## config.mk

```make
export PLATFORM = ihp-sg13g2
export DESIGN_NAME = pc_unit
export DESIGN_NICKNAME = d
export VERILOG_FILES = /design/src/rtl/pc_pkg.sv /design/src/rtl/pc_ras.sv /design/src/rtl/pc_unit.sv
export SDC_FILE = /design/constraint.sdc
export NUM_CORES = 1
export LEC_CHECK = 0
export ABC_AREA = 1
export BUFFER_PORTS_ARGS = -buffer_cell sg13g2_buf_2
export CORE_MARGIN = 20
export CORE_UTILIZATION = 40
export CTS_CLUSTER_DIAMETER = 100
export DETAILED_ROUTE_END_ITERATION = 7
export HOLD_SLACK_MARGIN = 0.15
export PLACE_DENSITY = 0.73
export SYNTH_ARGS = -nofsm -noshare
export SYNTH_HDL_FRONTEND = slang
export SYNTH_SLANG_ARGS = --single-unit
```

## constraint.sdc

```tcl
create_clock -name clk -period 3.7 [get_ports clk]
set_input_delay 0.185 -clock clk [delete_from_list [all_inputs] [get_ports clk]]
set_output_delay 0.185 -clock clk [all_outputs]
set_load 0.005 [all_outputs]
```

## src/rtl/pc_pkg.sv

```systemverilog
`default_nettype none
// ============================================================================
// Module      : pc_pkg
// Description : Shared constants and types for the program-counter unit.
//               Holds the default address width, the reset and exception
//               vectors, and the next-PC source select encoding.
// Revision    : 1.0 - initial release
// ============================================================================
package pc_pkg;

  localparam int unsigned c_XLEN         = 32;
  localparam logic [31:0] c_RESET_VECTOR = 32'h0000_0000;
  localparam logic [31:0] c_EXC_VECTOR   = 32'h0000_0080;

  // Next-PC source, listed from the default case upward.
  typedef enum logic [2:0] {
    SEL_SEQ  = 3'd0,
    SEL_BR   = 3'd1,
    SEL_J    = 3'd2,
    SEL_JR   = 3'd3,
    SEL_EXC  = 3'd4,
    SEL_ERET = 3'd5
  } next_sel_e;

endpackage
`default_nettype wire

```

## src/rtl/pc_ras.sv

```systemverilog
`default_nettype none
// ============================================================================
// Module      : pc_ras
// Description : Circular return-address stack. A push writes at the pointer
//               and advances it; once the stack is full, a push overwrites the
//               oldest entry and sets the sticky overflow flag. A pop on an
//               empty stack does nothing.
// Ports       : clk, rst_n (async, active-low)
//               push, pop        - single-cycle commands (push wins if both)
//               push_data        - address to record
//               top              - newest entry, 0 when empty
//               valid            - stack non-empty
//               overflow         - sticky, set when a push drops an entry
// Revision    : 1.0 - initial release
// ============================================================================
module pc_ras #(
  parameter int unsigned XLEN      = 32,
  parameter int unsigned RAS_DEPTH = 4
) (
  input  logic            clk,
  input  logic            rst_n,
  input  logic            push,
  input  logic            pop,
  input  logic [XLEN-1:0] push_data,
  output logic [XLEN-1:0] top,
  output logic            valid,
  output logic            overflow
);

  localparam int unsigned c_PTR_W = (RAS_DEPTH > 1) ? $clog2(RAS_DEPTH) : 1;
  localparam int unsigned c_CNT_W = $clog2(RAS_DEPTH + 1);

  logic [XLEN-1:0]    r_mem [RAS_DEPTH];
  logic [c_PTR_W-1:0] r_ptr;       // next slot to write
  logic [c_CNT_W-1:0] r_cnt;
  logic               r_overflow;

  logic [c_PTR_W-1:0] w_top_idx;
  logic               w_full;

  // Depth is a power of two, so the pointer wraps for free.
  assign w_top_idx = r_ptr - c_PTR_W'(1);
  assign w_full    = (r_cnt == c_CNT_W'(RAS_DEPTH));
  assign valid     = (r_cnt != '0);
  assign top       = valid ? r_mem[w_top_idx] : '0;
  assign overflow  = r_overflow;

  always_ff @(posedge clk or negedge rst_n) begin
    if (!rst_n) begin
      for (int i = 0; i < int'(RAS_DEPTH); i++) begin
        r_mem[i] <= '0;
      end
      r_ptr      <= '0;
      r_cnt      <= '0;
      r_overflow <= 1'b0;
    end else if (push) begin
      r_mem[r_ptr] <= push_data;
      r_ptr        <= r_ptr + c_PTR_W'(1);
      if (w_full) begin
        r_overflow <= 1'b1;
      end else begin
        r_cnt <= r_cnt + c_CNT_W'(1);
      end
    end else if (pop && valid) begin
      r_ptr <= w_top_idx;
      r_cnt <= r_cnt - c_CNT_W'(1);
    end
  end

endmodule
`default_nettype wire

```

## src/rtl/pc_unit.sv

```systemverilog
`default_nettype none
// ============================================================================
// Module      : pc_unit
// Description : Program-counter register with next-PC resolution from
//               sequential, branch, jump and jump-register sources, plus a
//               return-address stack that predicts jr $ra targets.
//               Optional exception entry/return is compiled in with the
//               PC_EXC_EN macro (adds exc, eret, epc and EXC_VECTOR).
// Ports       : clk, rst_n (async, active-low), stall
//               branch, zero, jump, link, jr, is_ret  - decoded controls
//               jr_target, imm16, addr26               - target operands
//               pc, pc_plus4                           - current PC / PC+4
//               ras_top, ras_valid, ras_mispredict, ras_overflow
//               [PC_EXC_EN] exc, eret, epc
// Revision    : 1.0 - initial release
// ============================================================================
module pc_unit
  import pc_pkg::*;
#(
  parameter int unsigned XLEN         = c_XLEN,
  parameter logic [31:0] RESET_VECTOR = c_RESET_VECTOR,
  parameter int unsigned RAS_DEPTH    = 4
`ifdef PC_EXC_EN
  ,
  parameter logic [31:0] EXC_VECTOR   = c_EXC_VECTOR
`endif
) (
  input  logic            clk,
  input  logic            rst_n,
  input  logic            stall,
  input  logic            branch,
  input  logic            zero,
  input  logic            jump,
  input  logic            link,
  input  logic            jr,
  input  logic            is_ret,
  input  logic [XLEN-1:0] jr_target,
  input  logic [15:0]     imm16,
  input  logic [25:0]     addr26,
  output logic [XLEN-1:0] pc,
  output logic [XLEN-1:0] pc_plus4,
  output logic [XLEN-1:0] ras_top,
  output logic            ras_valid,
  output logic            ras_mispredict,
  output logic            ras_overflow
`ifdef PC_EXC_EN
  ,
  input  logic            exc,
  input  logic            eret,
  output logic [XLEN-1:0] epc
`endif
);

  localparam logic [XLEN-1:0] c_RST_PC = XLEN'(RESET_VECTOR);

  logic [XLEN-1:0] r_pc;
  logic            r_mispredict;
  logic [XLEN-1:0] w_pc_plus4;
  logic [XLEN-1:0] w_br_off;
  logic [XLEN-1:0] w_br_tgt;
  logic [XLEN-1:0] w_j_tgt;
  logic [XLEN-1:0] w_next_pc;
  next_sel_e       w_sel;
  logic            w_update;
  logic            w_push;
  logic            w_pop;

  assign w_pc_plus4 = r_pc + XLEN'(4);
  // Word offset: sign-extend the 16-bit immediate, then scale by 4.
  assign w_br_off   = {{(XLEN-18){imm16[15]}}, imm16, 2'b00};
  assign w_br_tgt   = w_pc_plus4 + w_br_off;

  // The jump keeps the region bits above bit 27; with a 28-bit PC there are none.
  generate
    if (XLEN > 28) begin : g_jtgt_region
      assign w_j_tgt = {w_pc_plus4[XLEN-1:28], addr26, 2'b00};
    end else begin : g_jtgt_flat
      assign w_j_tgt = {addr26, 2'b00};
    end
  endgenerate

`ifdef PC_EXC_EN
  logic [XLEN-1:0] r_epc;
  localparam logic [XLEN-1:0] c_EXC_PC = XLEN'(EXC_VECTOR);
`endif

  always_comb begin
    w_sel = SEL_SEQ;
`ifdef PC_EXC_EN
    if (exc) begin
      w_sel = SEL_EXC;
    end else if (eret) begin
      w_sel = SEL_ERET;
    end else
`endif
    if (branch && zero) begin
      w_sel = SEL_BR;
    end else if (jump) begin
      w_sel = SEL_J;
    end else if (jr) begin
      w_sel = SEL_JR;
    end
  end

  always_comb begin
    w_next_pc = w_pc_plus4;
    case (w_sel)
      SEL_BR:   w_next_pc = w_br_tgt;
      SEL_J:    w_next_pc = w_j_tgt;
      SEL_JR:   w_next_pc = jr_target;
`ifdef PC_EXC_EN
      SEL_EXC:  w_next_pc = c_EXC_PC;
      SEL_ERET: w_next_pc = r_epc;
`endif
      default:  w_next_pc = w_pc_plus4;
    endcase
  end

  // Exception entry/return bypass stall; everything else waits on it.
  assign w_update = !stall || (w_sel == SEL_EXC) || (w_sel == SEL_ERET);
  // The select already excludes exc/eret, so the RAS is left alone then.
  assign w_push   = !stall && (w_sel == SEL_J)  && link;
  assign w_pop    = !stall && (w_sel == SEL_JR) && is_ret;

  always_ff @(posedge clk or negedge rst_n) begin
    if (!rst_n) begin
      r_pc         <= c_RST_PC;
      r_mispredict <= 1'b0;
    end else begin
      if (w_update) begin
        r_pc <= w_next_pc;
      end
      // Clears itself the following cycle and whenever stalled.
      r_mispredict <= w_pop && ras_valid && (ras_top != jr_target);
    end
  end

`ifdef PC_EXC_EN
  always_ff @(posedge clk or negedge rst_n) begin
    if (!rst_n) begin
      r_epc <= '0;
    end else if (w_sel == SEL_EXC) begin
      r_epc <= r_pc;
    end
  end

  assign epc = r_epc;
`endif

  pc_ras #(
    .XLEN      (XLEN),
    .RAS_DEPTH (RAS_DEPTH)
  ) u_ras (
    .clk       (clk),
    .rst_n     (rst_n),
    .push      (w_push),
    .pop       (w_pop),
    .push_data (w_pc_plus4),
    .top       (ras_top),
    .valid     (ras_valid),
    .overflow  (ras_overflow)
  );

  assign pc             = r_pc;
  assign pc_plus4       = w_pc_plus4;
  assign ras_mispredict = r_mispredict;

endmodule
`default_nettype wire

```

==> After elaboration in Yosys (flattened, before gate mapping) <==
Cells that the tools add are included.
{ "word_totals": {"inputBits": 83, "ff_bits": 167, "output_inout_bits": 99, "elab_cells": 59} }
{ "classes": {"eq_ne": 8, "bitwise": 2, "n_lt_le_gt_ge": 3, "add_sub_neg": 6, "n_mux": 16, "n_reduce_logical": 15} }
{ "op_table": {"columns": ["operator", "count"], "rows": [
  ["bitwise mux 128 bit", 1],
  ["two-way mux 32 bit", 4],
  ["case mux 32 bit (3 select lines)", 1],
  ["binary-select mux 32 bit (select 2 bit)", 1],
  ["demux 32 bit (select 2 bit)", 1],
  ["adder 32 x 3 -> 32 bit (second input constant)", 1],
  ["adder 32 bit", 1],
  ["!= test 32 bit", 1],
  ["two-way mux 3 bit", 4],
  ["== test 3 bit (second input constant)", 3],
  ["logical AND 1 bit", 8],
  ["two-way mux 2 bit", 4],
  ["== test 3 x 2 -> 1 bit (second input constant)", 2],
  [">= comparator 3 bit (second input constant)", 2],
  ["inverter 2 -> 3 bit", 2],
  ["AND reduction 2 bit", 2],
  ["adder 3 x 1 -> 3 bit (second input constant)", 1],
  ["== test 3 x 1 -> 1 bit (second input constant)", 1],
  ["less-than comparator 3 x 1 -> 1 bit (second input constant)", 1],
  ["nonzero test 3 bit", 1],
  ["subtractor 3 x 1 -> 3 bit (second input constant)", 1],
  ["adder 2 x 1 -> 2 bit (second input constant)", 1],
  ["logical OR 1 bit", 2],
  ["!= test 2 bit (second input constant)", 1],
  ["3 further kinds", 3]
]} }

==> Logic depth before layout (Yosys ltp) <==
Gate-level depths: netlist (run 1).
{ "depth": {"word_depth": 9, "ltp_mapped": 39, "depth_no_buf": 38} }

==> Hierarchy <==
A second synthesis (run 1) with hierarchy kept.
{ "hier_totals": {"cells_unflattened": 1207, "area_unflattened_um2": 17694.0} }
{ "modules_own_cells": {"columns": ["mod", "n_inst", "cells_per_inst", "area_each_um2", "seq_area_each_um2"], "rows": [
  ["pc_ras", 1, 610, 10809.6, 6564.5],
  ["pc_unit", 1, 597, 6884.4, 1616.6]
]} }

==> Worst setup path after synthesis (run 1) <==
OpenSTA, ideal clock, no wires.
{ "synth_path": {"path_kind": "reg2reg", "from": "register r_pc[3] (netlist: pc[3])", "to": "register r_pc[31] (netlist: pc[31])", "arrival_time_ns": 2.867, "synth_period_minus_slack_ns": 2.991, "path_slack_ns": 0.709, "t_required_ns": 3.576, "path_stages_with_launch": 36, "path_cell_list": "dfrbpq_1 -> buf_8 -> nand4_1 -> nor2_2 -> nand3_1 -> nor2_2 -> nand2_2 -> nor2_2 -> nand2_2 -> nor2_2 -> nand2_2 -> nor2_2 -> nand2_2 -> nor2_2 -> nand2_2 -> nor2_2 -> nand4_1 -> nor2_1 -> inv_2 -> nor2_2 -> inv_2 -> nor2_2 -> inv_2 -> nor2_2 -> inv_2 -> nor2_2 -> inv_1 -> nor2_1 -> inv_1 -> nor2_2 -> nand2_1 -> xnor2_1 -> xnor2_1 -> xnor2_1 -> nand2_1 -> a21oi_1"} }
{ "synth_between": {"elab_chain_len": 3} }
{ "synth_rtl": {"columns": ["element", "line_no", "source"], "rows": [
  ["start, declared", "pc_unit.sv:56", "logic [XLEN-1:0] r_pc;"],
  ["start signal, assigned", "pc_unit.sv:127", "r_pc <= c_RST_PC;"],
  ["start signal, assigned", "pc_unit.sv:131", "r_pc <= w_next_pc;"],
  ["adder 32 x 3 -> 32 bit *", "pc_unit.sv:68", "assign w_pc_plus4 = r_pc + XLEN'(4);"],
  ["via pc_plus4[31]", "pc_unit.sv:41", "output logic [XLEN-1:0] pc_plus4,"],
  ["adder 32 bit", "pc_unit.sv:71", "assign w_br_tgt = w_pc_plus4 + w_br_off;"],
  ["case mux 32 bit (3 select lines) *", "pc_unit.sv:107", "case (w_sel)"]
]} }
The timed path passes the listed nets; every way through them passes the cells marked *.
A chain may end at the register's enable or synchronous reset.

==> Final worst setup path (run 1) <==
{ "layout_path": {"from": "register r_pc[2] (netlist: pc[2])", "to": "register r_pc[30] (netlist: pc[30])"} }
{ "layout_between": {"elab_chain_len": 3} }
{ "layout_rtl": {"columns": ["element", "line_no"], "rows": [
  ["adder 32 x 3 -> 32 bit *", "pc_unit.sv:68"],
  ["adder 32 bit", "pc_unit.sv:71"],
  ["case mux 32 bit (3 select lines) *", "pc_unit.sv:107"]
]} }
Mark *: on every way between the ends. The rest lies on a longest branch, timed or not.

==> results of run 1 <==
## final cells by class
type                    count  share of cell area (%)
clock buffers              49                   6.820
repair buffers            396                   16.90
inverters                 128                   3.225
multi-input cells         835                   35.75
flip-flops and latches    167                   37.13
clock inverters             7                  0.1728
## registers in the layout (all words and copies together), names as in the netlist
name            count
ras_mispredict      1
pc                 32
u_ras.r_cnt         3
u_ras.r_mem       128
u_ras.r_ptr         2
u_ras.overflow      1
## what timing repair did
item,CTS,global route
endpoints found under the hold margin,33,1
hold buffers,54,1
endpoints found under the setup margin,3,14
setup buffers,2,39
gates resized for setup,0,26
pin swaps,1,14
## power by group through the flow
stage	clock (mW)	combinational, mW	sequential, mW
2_1_floorplan	0	1.32	3.66
3_3_place_gp	0	2.36	3.72
3_5_place_dp	0	2.39	3.74
4_1_cts	1.90	2.46	3.72
5_1_grt	1.98	2.75	3.78
6_report	1.90	2.48	3.73
## layer usage
metal   GRT usage (%)  up-vias  share of wire, %
Metal1              -     4974                 -
Metal2          25.02     4776                49
Metal3          16.29      337                45
Metal4         0.2847        4               5.6
Metal5              0        -             0.066
## worst max path at each step
stage / startpoint / slack (ps) / end / depth (start not counted)
finish: pc[2] / 370 / pc[30] / 32
global route: pc[2] / -50 / pc[31] / 34
CTS: pc[2] / 20 / pc_plus4[31] / 32
detailed placement: pc[2] / 120 / pc[31] / 38
global placement: pc[3] / 260 / pc[31] / 38
floorplan: pc[3] / 710 / pc[31] / 35
## layout by cell type, fill, tap and decap left out, drive strengths merged
| master | instances |
|---|---|
| nand3b | 7 |
| nand4 | 16 |
| nand3 | 32 |
| nor4 | 2 |
| a221oi | 21 |
| nor3 | 10 |
| a21o | 19 |
| mux2 | 8 |
| dfrbpq | 167 |
| inv | 135 |
| and2 | 5 |
| dlygate4sd3 | 55 |
| nor2 | 202 |
| nand2 | 134 |
| nand2b | 10 |
| xnor2 | 48 |
| nor2b | 5 |
| xor2 | 1 |
| buf | 390 |
| a21oi | 177 |
| a22oi | 100 |
| o21ai | 38 |
## worst max-delay path: cells and delay by family (launching register included)
kind / cells / cell delay, ps
xor gates and xnor gates: 1 / 110
DFF: 1 / 220
AOI/OAI and AO/OA: 3 / 280
buffers and inverters: 4 / 460
and+or+nand+nor: 24 / 2090
## synth_stat cells
library cell,instances
and2_1,5
nand2b_1,10
nor3_1,10
o21ai_1,38
mux2_1,8
nor2_1,189
a22oi_1,100
xor2_1,1
nand3_1,32
buf_2,1
nand2_2,13
a21o_1,19
nor2b_1,5
inv_2,5
xnor2_1,48
dfrbpq_1,167
inv_1,123
a21oi_1,177
nor2_2,13
buf_1,66
nand4_1,16
buf_8,1
nand2_1,121
nor4_1,2
a221oi_1,21
nand3b_1,7
## per-stage QoR
stage          area [sq um]  total power, mW
2_1_floorplan         17220            4.982
3_3_place_gp          19210            6.076
3_5_place_dp          19210            6.127
4_1_cts               21660            8.077
5_1_grt               22050            8.517
6_report              22050            8.117
## kinds of logic after synthesis
| kind of cell | Yosys count | synth area share, % |
|---|---|---|
| DFF | 167 | 47.52 |
| buffers and inverters | 196 | 7.071 |
| muxes | 8 | 0.8431 |
| and+or+nand+nor | 423 | 19.63 |
| AOI/OAI and AO/OA | 355 | 20.80 |
| xor gates and xnor gates | 49 | 4.131 |
==> metrics.md, run 1 <==
| Metric | Value |
|---|---|
| Setup TNS | `0 ps` |
| Drt first pass iters | `5` |
| DRT antenna net count | `0` |
| Worst Hold End | `pc[23]` |
| GRT overflow | `0` |
| CTS root buf | `buf_8` |
| Reg-to-reg startpoint | `pc[2]` |
| Synth cell types | `26` |
| Leakage power | `1407 nW` |
| Synth Net Count | `1281` |
| RSZ-0062 raised after global routing | `yes` |
| CP dominant cell by count | `nand2_1` |
| Power Dens Cells | `368.1 nW/um^2` |
| DP HPWL | `37.32 mm` |
| RR Endpoint | `pc[30]` |
| First-pass GRT wire length | `71.52 mm` |
| Peak VDD IR | `0.01114 V` |
| Slew of the pin with the lowest slew margin | `567.0 ps` |
| Routed len/inst | `30.45 um` |
| FF/Latch Area | `8188 sq um` |
| Synth top area cells | `dfrbpq_1, a21oi_1, nor2_1, a22oi_1, nand2_1` |
| CTS tree | `done` |
| Critical Path Sink Type | `flop` |
| Placed insts | `1430` |
| Max-fanout violation count | `1` |
| Sw frac | `29.44%` |
| H-tree levels | `5` |
| Crit start category | `flop` |
| Fin. max-slew vios | `0` |
| Area growth from synthesis to layout | `28.07%` |
| Slew margin rel. | `77.39%` |
| DRC violations left | `0` |
| Critical path type | `reg -> reg` |
| ANT cells | `0` |
| Initial Utilization | `40.78%` |
| Seq cells post-synth | `167` |
| Worst Hold Class | `in -> reg` |
| WHS | `164.7 ps` |
| Multi-input combinational cell area | `7885 sq um` |
| Die Y-Extent | `247.5 um` |
| Fillcell total | `2404` |
| Metal2 Wirelength | `23.79 mm` |
| Chip width | `247.5 um` |
| Int Pwr | `5.726 mW` |
| Post-Syn Instances | `1198` |
| Max incr delay on CP | `220 ps` |
| Combinational power share | `30.6%` |
| Sequential area share after synthesis | `47.52%` |
| Cell Rows | `54` |
| Non-Filler Instances | `1582` |
| IO Port Bufs | `181` |
| Clock skew | `20.34 ps` |
| Avg Inst Size Synth | `14.37 sq um` |
| CTS sink cnt | `167` |
| Crit path max-delay cell type | `dfrbpq_2` |
| CTS Buffer Depth | `3` |
| Final hold vios | `0` |
| Vias in the first global route | `10040` |
| Gpl congestion | `0.5501` |
| Sequential share of power | `46.0%` |
| Mapped cell area | `17220 sq um` |
| WP data arrival | `3570 ps` |
| Largest fanout on the critical path | `7` |
| Core Region | `42230 sq um` |
| Share of cells above drive strength 1 | `18.33%` |
| R2r setup slk | `370 ps` |
| Sw Pwr | `2.390 mW` |
| Worst hold stages | `4` |
| Path depth of the worst reg2reg path | `32` |
| Setup Viol. Count Final | `0` |
| Worst-path clk slew | `30 ps` |
| Routed vias | `10090` |
| Antenna violations before repair | `0` |
| Yosys top cell by area | `dfrbpq_1` |
| Required @ worst endpoint | `3940 ps` |
| NumNets Final | `1660` |
| Failing checks | `max-fanout violations` |
| Wire length on Metal3 | `21.65 mm` |
| Clk network pwr share | `23.4%` |
| Drt initial violations | `787` |
| Pre-CTS WS | `122.1 ps` |
| Utilization after layout | `52.23%` |
| # Max-Cap Violations | `0` |
| Synth warnings | `1` |
| Tapcells | `0` |
| Status | `complete, but fails checks` |
| Fmax | `0.3007 GHz` |
| Hold Startpoint | `addr26[21]` |
| GRT Total Usage | `10.16%` |
| IO Pins | `182` |
| Total CTS buffers | `49` |
| Post-synth top area share | `47.52%` |
| Post-Route WL | `48.17 mm` |
| Final worst setup slack | `374.3 ps` |
| Clock latency on the worst-skew pair | `380 ps` |
| Vias per inst | `6.379` |
| Final Critical Period | `3326 ps` |
| Die area | `61250 sq um` |
| Fin crit share | `89.88%` |
| Metal4 WL | `2.696 mm` |
| Largest net degree at the start of global routing | `17` |
Note: power is estimated with default switching activity, not from simulation.
==> run 2, diff against run 1 <==
--- a/config.mk
+++ b/config.mk
@@ -13,6 +13,7 @@
 export DETAILED_ROUTE_END_ITERATION = 7
 export HOLD_SLACK_MARGIN = 0.15
 export PLACE_DENSITY = 0.73
+export REMOVE_ABC_BUFFERS = 1
 export SYNTH_ARGS = -nofsm -noshare
 export SYNTH_HDL_FRONTEND = slang
 export SYNTH_SLANG_ARGS = --single-unit
==> run 2 against run 1 <==
The run still ends with max-fanout violations unresolved. Fmax shrank 3.3%. Non-clock buffer count grew 4. Total power grew 0.25%. Global-route usage grew 0.11 points. Clock skew shrank 6.0 ps. Setup slack lost 120 ps. Sequential share of layout area is essentially flat. Worst hold slack lost 13 ps. Via count shrank 0.40%. Largest cell class unchanged.
==> metrics.md, run 2 (synthesis gave the netlist of run 1 again) <==
| Metric | Value |
|---|---|
| Status | `complete, but fails checks` |
| Failing checks | `max-fanout violations` |
| Leakage power | `1400 nW` |
| Path depth of the worst reg2reg path | `33` |
| Die area | `61250 sq um` |
| Reg-to-reg startpoint | `pc[2]` |
| Die Y-Extent | `247.5 um` |
| Drt first pass iters | `5` |
| IO Pins | `182` |
| DRT antenna net count | `0` |
| Power Dens Cells | `369.1 nW/um^2` |
| Crit path max-delay cell type | `dfrbpq_2` |
| Crit start category | `flop` |
| Max reg flops | `128` |
| Commonest non-fill, non-tap cell in the layout | `nor2_1` |
| Chip width | `247.5 um` |
| Vias in the first global route | `10000` |
| Worst Hold Class | `in -> reg` |
| Required @ worst endpoint | `3950 ps` |
| CTS tree | `done` |
| Max-fanout violation count | `1` |
| Vias per inst | `6.337` |
| RR Endpoint | `pc[30]` |
| CTS sink cnt | `167` |
| First-pass GRT wire length | `72.04 mm` |
| Slew margin rel. | `76.41%` |
| Worst Setup SP | `pc[2]` |
| Hold Startpoint | `jr_target[24]` |
| Final Critical Period | `3441 ps` |
| Critical Path Sink Type | `flop` |
| Initial Utilization | `40.78%` |
| Final worst setup slack | `259.2 ps` |
| DP HPWL | `37.88 mm` |
| Crit path to | `pc[30]` |
| Fmax | `0.2906 GHz` |
| Post-Route WL | `48.77 mm` |
| NumNets Final | `1664` |
| H-tree levels | `5` |
| Fin crit share | `92.99%` |
| Largest fanout on the critical path | `6` |
| Placed instance area | `19280 sq um` |
| Fillcell total | `2441` |
| Setup TNS | `0 ps` |
| Clock skew | `14.37 ps` |
| Biggest register | `u_ras.r_mem` |
| Fin. max-slew vios | `0` |
| Routed vias | `10050` |
| Design area | `22050 sq um` |
| DRC violations left | `0` |
| # Max-Cap Violations | `0` |
| Setup Viol. Count Final | `0` |
| Metal2 Wirelength | `24.02 mm` |
| CTS root buf | `buf_8` |
| Core Region | `42230 sq um` |
| Peak VDD IR | `0.008955 V` |
| RSZ-0062 raised after global routing | `yes` |
| Metal4 WL | `2.547 mm` |
| Clock latency on the worst-skew pair | `380 ps` |
| Share of cells above drive strength 1 | `18.28%` |
| Tapcells | `0` |
| Most frequent cells in the layout | `nor2_1, buf_2, a21oi_1` |
| R2r setup slk | `260 ps` |
| Antenna violations before repair | `0` |
| WP data arrival | `3690 ps` |
| Worst-path clk slew | `30 ps` |
| Slew of the pin with the lowest slew margin | `591.5 ps` |
| Final hold vios | `0` |
| Drt initial violations | `610` |
| WHS | `152.1 ps` |
| Area growth from synthesis to layout | `28.03%` |
| Pre-CTS WS | `168.7 ps` |
| Cell Rows | `54` |
| Max incr delay on CP | `210 ps` |
| Wire length on Metal3 | `22.16 mm` |
| GRT Total Usage | `10.27%` |
| Largest net degree at the start of global routing | `17` |
| ANT cells | `0` |
| IO Port Bufs | `181` |
| Critical path type | `reg -> reg` |
| Gpl congestion | `0.5545` |
| Total CTS buffers | `49` |
| Routed len/inst | `30.75 um` |
| CTS Buffer Depth | `3` |
| Non-Filler Instances | `1586` |
| Placed insts | `1438` |
| GRT overflow | `0` |
## run 2: where the power goes
| group | internal (mW) | switching [mW] |
|---|---|---|
| combinational | 0.985 | 1.52 |
| clock | 1.29 | 0.608 |
| sequential | 3.46 | 0.278 |
| total | 5.73 | 2.40 |
## run 2: cell type report
class | count | area [sq um] | share of cell area, %
flip-flops and latches | 167 | 8187 | 37.13
multi-input cells | 835 | 7875 | 35.72
repair buffers | 400 | 3729 | 16.91
clock buffers | 49 | 1504 | 6.822
inverters | 128 | 714.9 | 3.243
clock inverters | 7 | 38.10 | 0.1728
## run 2: worst min-delay path by stage
stage                     slack, ps  depth (start not counted)             end
after floorplan                 260                          1           pc[2]
after global placement          280                          1  u_ras.overflow
after detailed placement        280                          1  u_ras.overflow
after CTS                       160                          4          pc[24]
after global routing            170                          5           pc[7]
final                           150                          3          pc[24]
## run 2: critical path, delay by kind of cell, from the launching register on
family | cells | cell delay [ps]
flops | 1 | 210
buf+inv | 4 | 400
simple gates | 26 | 2330
xor+xnor | 1 | 140
compound gates | 2 | 210
## run 2: repair_timing
action | 4_1_cts | 5_1_grt
pin swaps | 1 | 18
hold buffers | 50 | 0
setup buffers | 2 | 40
gates resized for setup | 0 | 27
setup endpoints to repair | 1 | 10
endpoints found under the hold margin | 28 | 0
## run 2: layer usage
metal,GRT usage (%),vias to the layer above,part of all wire [%]
Metal5,0,-,0.098
Metal4,0.7401,7,5.2
Metal3,16.92,364,45
Metal2,24.25,4705,49
Metal1,-,4975,-
## run 2: through the flow
stage | utilization [%] | power (mW)
final | 52.21 | 8.137
after global placement | 45.66 | 6.077
after CTS | 51.30 | 8.084
after detailed placement | 45.66 | 6.137
after floorplan | - | 4.950
after global routing | 52.21 | 8.528
==> run 3, diff against run 2 <==
--- a/config.mk
+++ b/config.mk
@@ -5,14 +5,13 @@
 export SDC_FILE = /design/constraint.sdc
 export NUM_CORES = 1
 export LEC_CHECK = 0
-export ABC_AREA = 1
 export BUFFER_PORTS_ARGS = -buffer_cell sg13g2_buf_2
 export CORE_MARGIN = 20
-export CORE_UTILIZATION = 40
+export CORE_UTILIZATION = 58
 export CTS_CLUSTER_DIAMETER = 100
 export DETAILED_ROUTE_END_ITERATION = 7
 export HOLD_SLACK_MARGIN = 0.15
-export PLACE_DENSITY = 0.73
+export PLACE_DENSITY = 0.94
 export REMOVE_ABC_BUFFERS = 1
 export SYNTH_ARGS = -nofsm -noshare
 export SYNTH_HDL_FRONTEND = slang
==> run 3 against run 2 <==
Clock skew down 7.9 ps. Flip-flop and latch count unchanged. Utilization up 20 points. Highest routed layer unchanged. Largest cell class is now multi-input gates. Routed wire length up 14%. Sequential power up 3%. The flow still finishes with violations (max-fanout violations). Register-to-register slack better by 70 ps. Die area down 19%. Critical path type unchanged. Combinational power up 22%. Critical endpoint unchanged. Fmax up 2.0%.
==> metrics.md, run 3 <==
| Metric | Value |
|---|---|
| Crit path depth | `12` |
| Critical path cell sequence | `nand3_1, nor4_2, nand3_1, xnor2_1, a21oi_1, or3_1, o21ai_1, a221oi_1, mux2_1, xnor2_1, nand3_1, nand3_1` |
| GRT overflow | `0` |
| Max-fanout violation count | `1` |
| Total CTS buffers | `49` |
| Main synth FF type | `dfrbpq_1` |
| DP HPWL | `40.77 mm` |
| Vias per inst | `7.474` |
| ANT cells | `0` |
| Most frequent cells in the layout | `buf_2, dfrbpq_1, buf_1` |
| Placed insts | `1435` |
| Seq cells post-synth | `167` |
| Yosys top cell by area | `dfrbpq_1` |
| CP dominant cell by count | `nand3_1` |
| Crit path max-delay cell type | `a221oi_1` |
| Clk network pwr share | `21.7%` |
| Largest fanout on the critical path | `8` |
| Combinational power share | `34.5%` |
| NumNets Final | `1613` |
| WP data arrival | `3620 ps` |
| Setup Viol. Count Final | `0` |
| CTS sink cnt | `167` |
| Slew of the pin with the lowest slew margin | `774.3 ps` |
| Mapped cell area | `19480 sq um` |
| Sw frac | `30.17%` |
| WHS | `180.6 ps` |
| Post-CTS sizing | `0` |
| Critical Path Sink Type | `flop` |
| Worst Hold Class | `in -> reg` |
| DRC violations left | `0` |
| Non-Filler Instances | `1535` |
| Chip width | `223.3 um` |
| Synth warnings | `1` |
| Final hold vios | `0` |
| Share of cells above drive strength 1 | `15.64%` |
| Clock latency on the worst-skew pair | `380 ps` |
| Clock skew | `6.422 ps` |
| Setup TNS | `0 ps` |
| Synth top area cells | `dfrbpq_1, mux4_1, xnor2_1, o21ai_1, a21oi_1` |
| Reg-to-reg startpoint | `pc[7]` |
| CP delay by family, top | `simple AND/OR/NAND/NOR gates` |
| DRT antenna net count | `0` |
| Slew margin rel. | `69.12%` |
| R2r setup slk | `330 ps` |
| Post-synth top area share | `42.00%` |
| Drt first pass iters | `5` |
| Failing checks | `max-fanout violations` |
| Fin crit share | `91.15%` |
| RSZ-0062 raised after global routing | `no` |
| Sequential share of power | `43.7%` |
| Int Pwr | `6.165 mW` |
| Largest net degree at the start of global routing | `17` |
| Most common cell in the synthesized netlist | `dfrbpq_1` |
| CTS root buf | `buf_8` |
| Area growth from synthesis to layout | `19.60%` |
| Post-Route WL | `55.49 mm` |
| Routed len/inst | `36.15 um` |
| Fin. max-slew vios | `0` |
| First-pass GRT wire length | `82.15 mm` |
| Critical path type | `reg -> reg` |
| Fmax | `0.2965 GHz` |
| RR Endpoint | `pc[30]` |
| Synth cell types | `35` |
| Tapcells | `0` |
| Top cells by count, synth | `dfrbpq_1, o21ai_1, nand2_1` |
| CTS Buffer Depth | `3` |
| Sequential area share after synthesis | `42.00%` |
| GRT Total Usage | `14.36%` |
| Worst Setup SP | `pc[7]` |
| Initial Utilization | `59.96%` |
| Path depth of the worst reg2reg path | `12` |
| Biggest register | `u_ras.r_mem` |
| Final Critical Period | `3372 ps` |
| Max reg flops | `128` |
| Commonest non-fill, non-tap cell in the layout | `buf_2` |
| Routed vias | `11470` |
| Cell Rows | `47` |
| Crit start category | `flop` |
| Die area | `49850 sq um` |
| Core Region | `32490 sq um` |
| IO Pins | `182` |
| Sw Pwr | `2.664 mW` |
| Post CTS Setup Buffer Count | `0` |
| Leakage power | `779.1 nW` |
| Die Y-Extent | `223.3 um` |
| CTS tree | `done` |
| Power Dens Cells | `379.0 nW/um^2` |
| IO Port Bufs | `181` |
| Hold_buf cts | `43` |
| Required @ worst endpoint | `3950 ps` |
| Crit path to | `pc[30]` |
| Status | `complete, but fails checks` |
| Buf/Inv on CP | `0` |
| Max incr delay on CP | `490 ps` |
| # Max-Cap Violations | `0` |
| Gpl congestion | `0.5775` |
| Antenna violations before repair | `0` |
| Vias in the first global route | `10770` |
| Worst-path clk slew | `30 ps` |
| H-tree levels | `5` |
| Avg Inst Size Synth | `15.58 sq um` |
| Drt initial violations | `1065` |
| Post-Syn Instances | `1250` |
| Peak VDD IR | `0.005578 V` |
-- run 3: cell types whose count changed after synthesis, sizes merged, moves of 14 or more --
cell | previous run | this run
xnor2 | 48 | 80
nor2 | 202 | 99
and2 | 5 | 50
mux4 | 0 | 32
nor3 | 10 | 31
buf | 68 | 125
o21ai | 38 | 125
a21oi | 177 | 112
inv | 128 | 63
nor4 | 2 | 16
a22oi | 100 | 33
mux2 | 8 | 31
-- run 3: worst register-to-register path: cells and delay by family, from the launching register on --
family           cells  stage delay [ps]
AND/OR/NAND/NOR      6             1590
AO/OA/AOI/OAI        3              790
XOR/XNOR             2              340
multiplexers         1              280
flip-flops           1              260
-- run 3: worst min-delay path by stage --
stage,startpoint,to,slack (ps),cells after the start
4_1_cts,jr_target[3],pc[3],150,5
6_report,jr_target[6],pc[6],180,4
5_1_grt,addr26[12],pc[14],150,4
3_3_place_gp,u_ras.r_mem[91],u_ras.r_mem[91],270,2
2_1_floorplan,stall,pc[2],260,1
3_5_place_dp,u_ras.r_mem[13],u_ras.r_mem[13],280,2
-- run 3: per-stage QoR --
stage / util [%] / instance area, sq um / power [mW] / worst slack [ps]
2_1_floorplan: - / 18460 / 5.572 / 146.4
3_3_place_gp: 64.76 / 21040 / 6.602 / 735.9
3_5_place_dp: 64.76 / 21040 / 6.734 / 565.4
4_1_cts: 71.66 / 23280 / 8.732 / 563.6
5_1_grt: 71.71 / 23300 / 9.169 / 164.6
6_report: 71.71 / 23300 / 8.830 / 327.5
-- run 3: cells by family after synthesis --
family / share of synthesized area, %
AND/OR/NAND/NOR: 19.01
buffers and inverters: 7.032
flip-flops: 42.00
AO/OA/AOI/OAI: 16.18
multiplexers: 9.147
XOR/XNOR: 6.632
-- run 3: metal layers --
metal / share of wire, % / global-route usage, % / routed length [um]
Metal2: 45 / 35.60 / 25240
Metal3: 41 / 20.50 / 22670
Metal4: 13 / 3.449 / 7431
Metal5: 0.26 / 0 / 147
-- run 3: power groups by stage --
stage	Clock, mW	Sequential (mW)	Combinational (mW)
2_1_floorplan	0	3.81	1.76
3_3_place_gp	0	3.78	2.82
3_5_place_dp	0	3.83	2.90
4_1_cts	1.90	3.83	3.00
5_1_grt	1.99	3.91	3.27
6_report	1.92	3.86	3.05
-- run 3: area by class of cell --
cell class                      instances  area [sq um]
Inverter                               63         348.4
Fill cell                            1304          9190
Timing Repair Buffer                  354          3299
Sequential cell                       167          8181
Multi-Input combinational cell        895          9930
Clock buffer                           49          1504
Clock inverter                          7         38.10
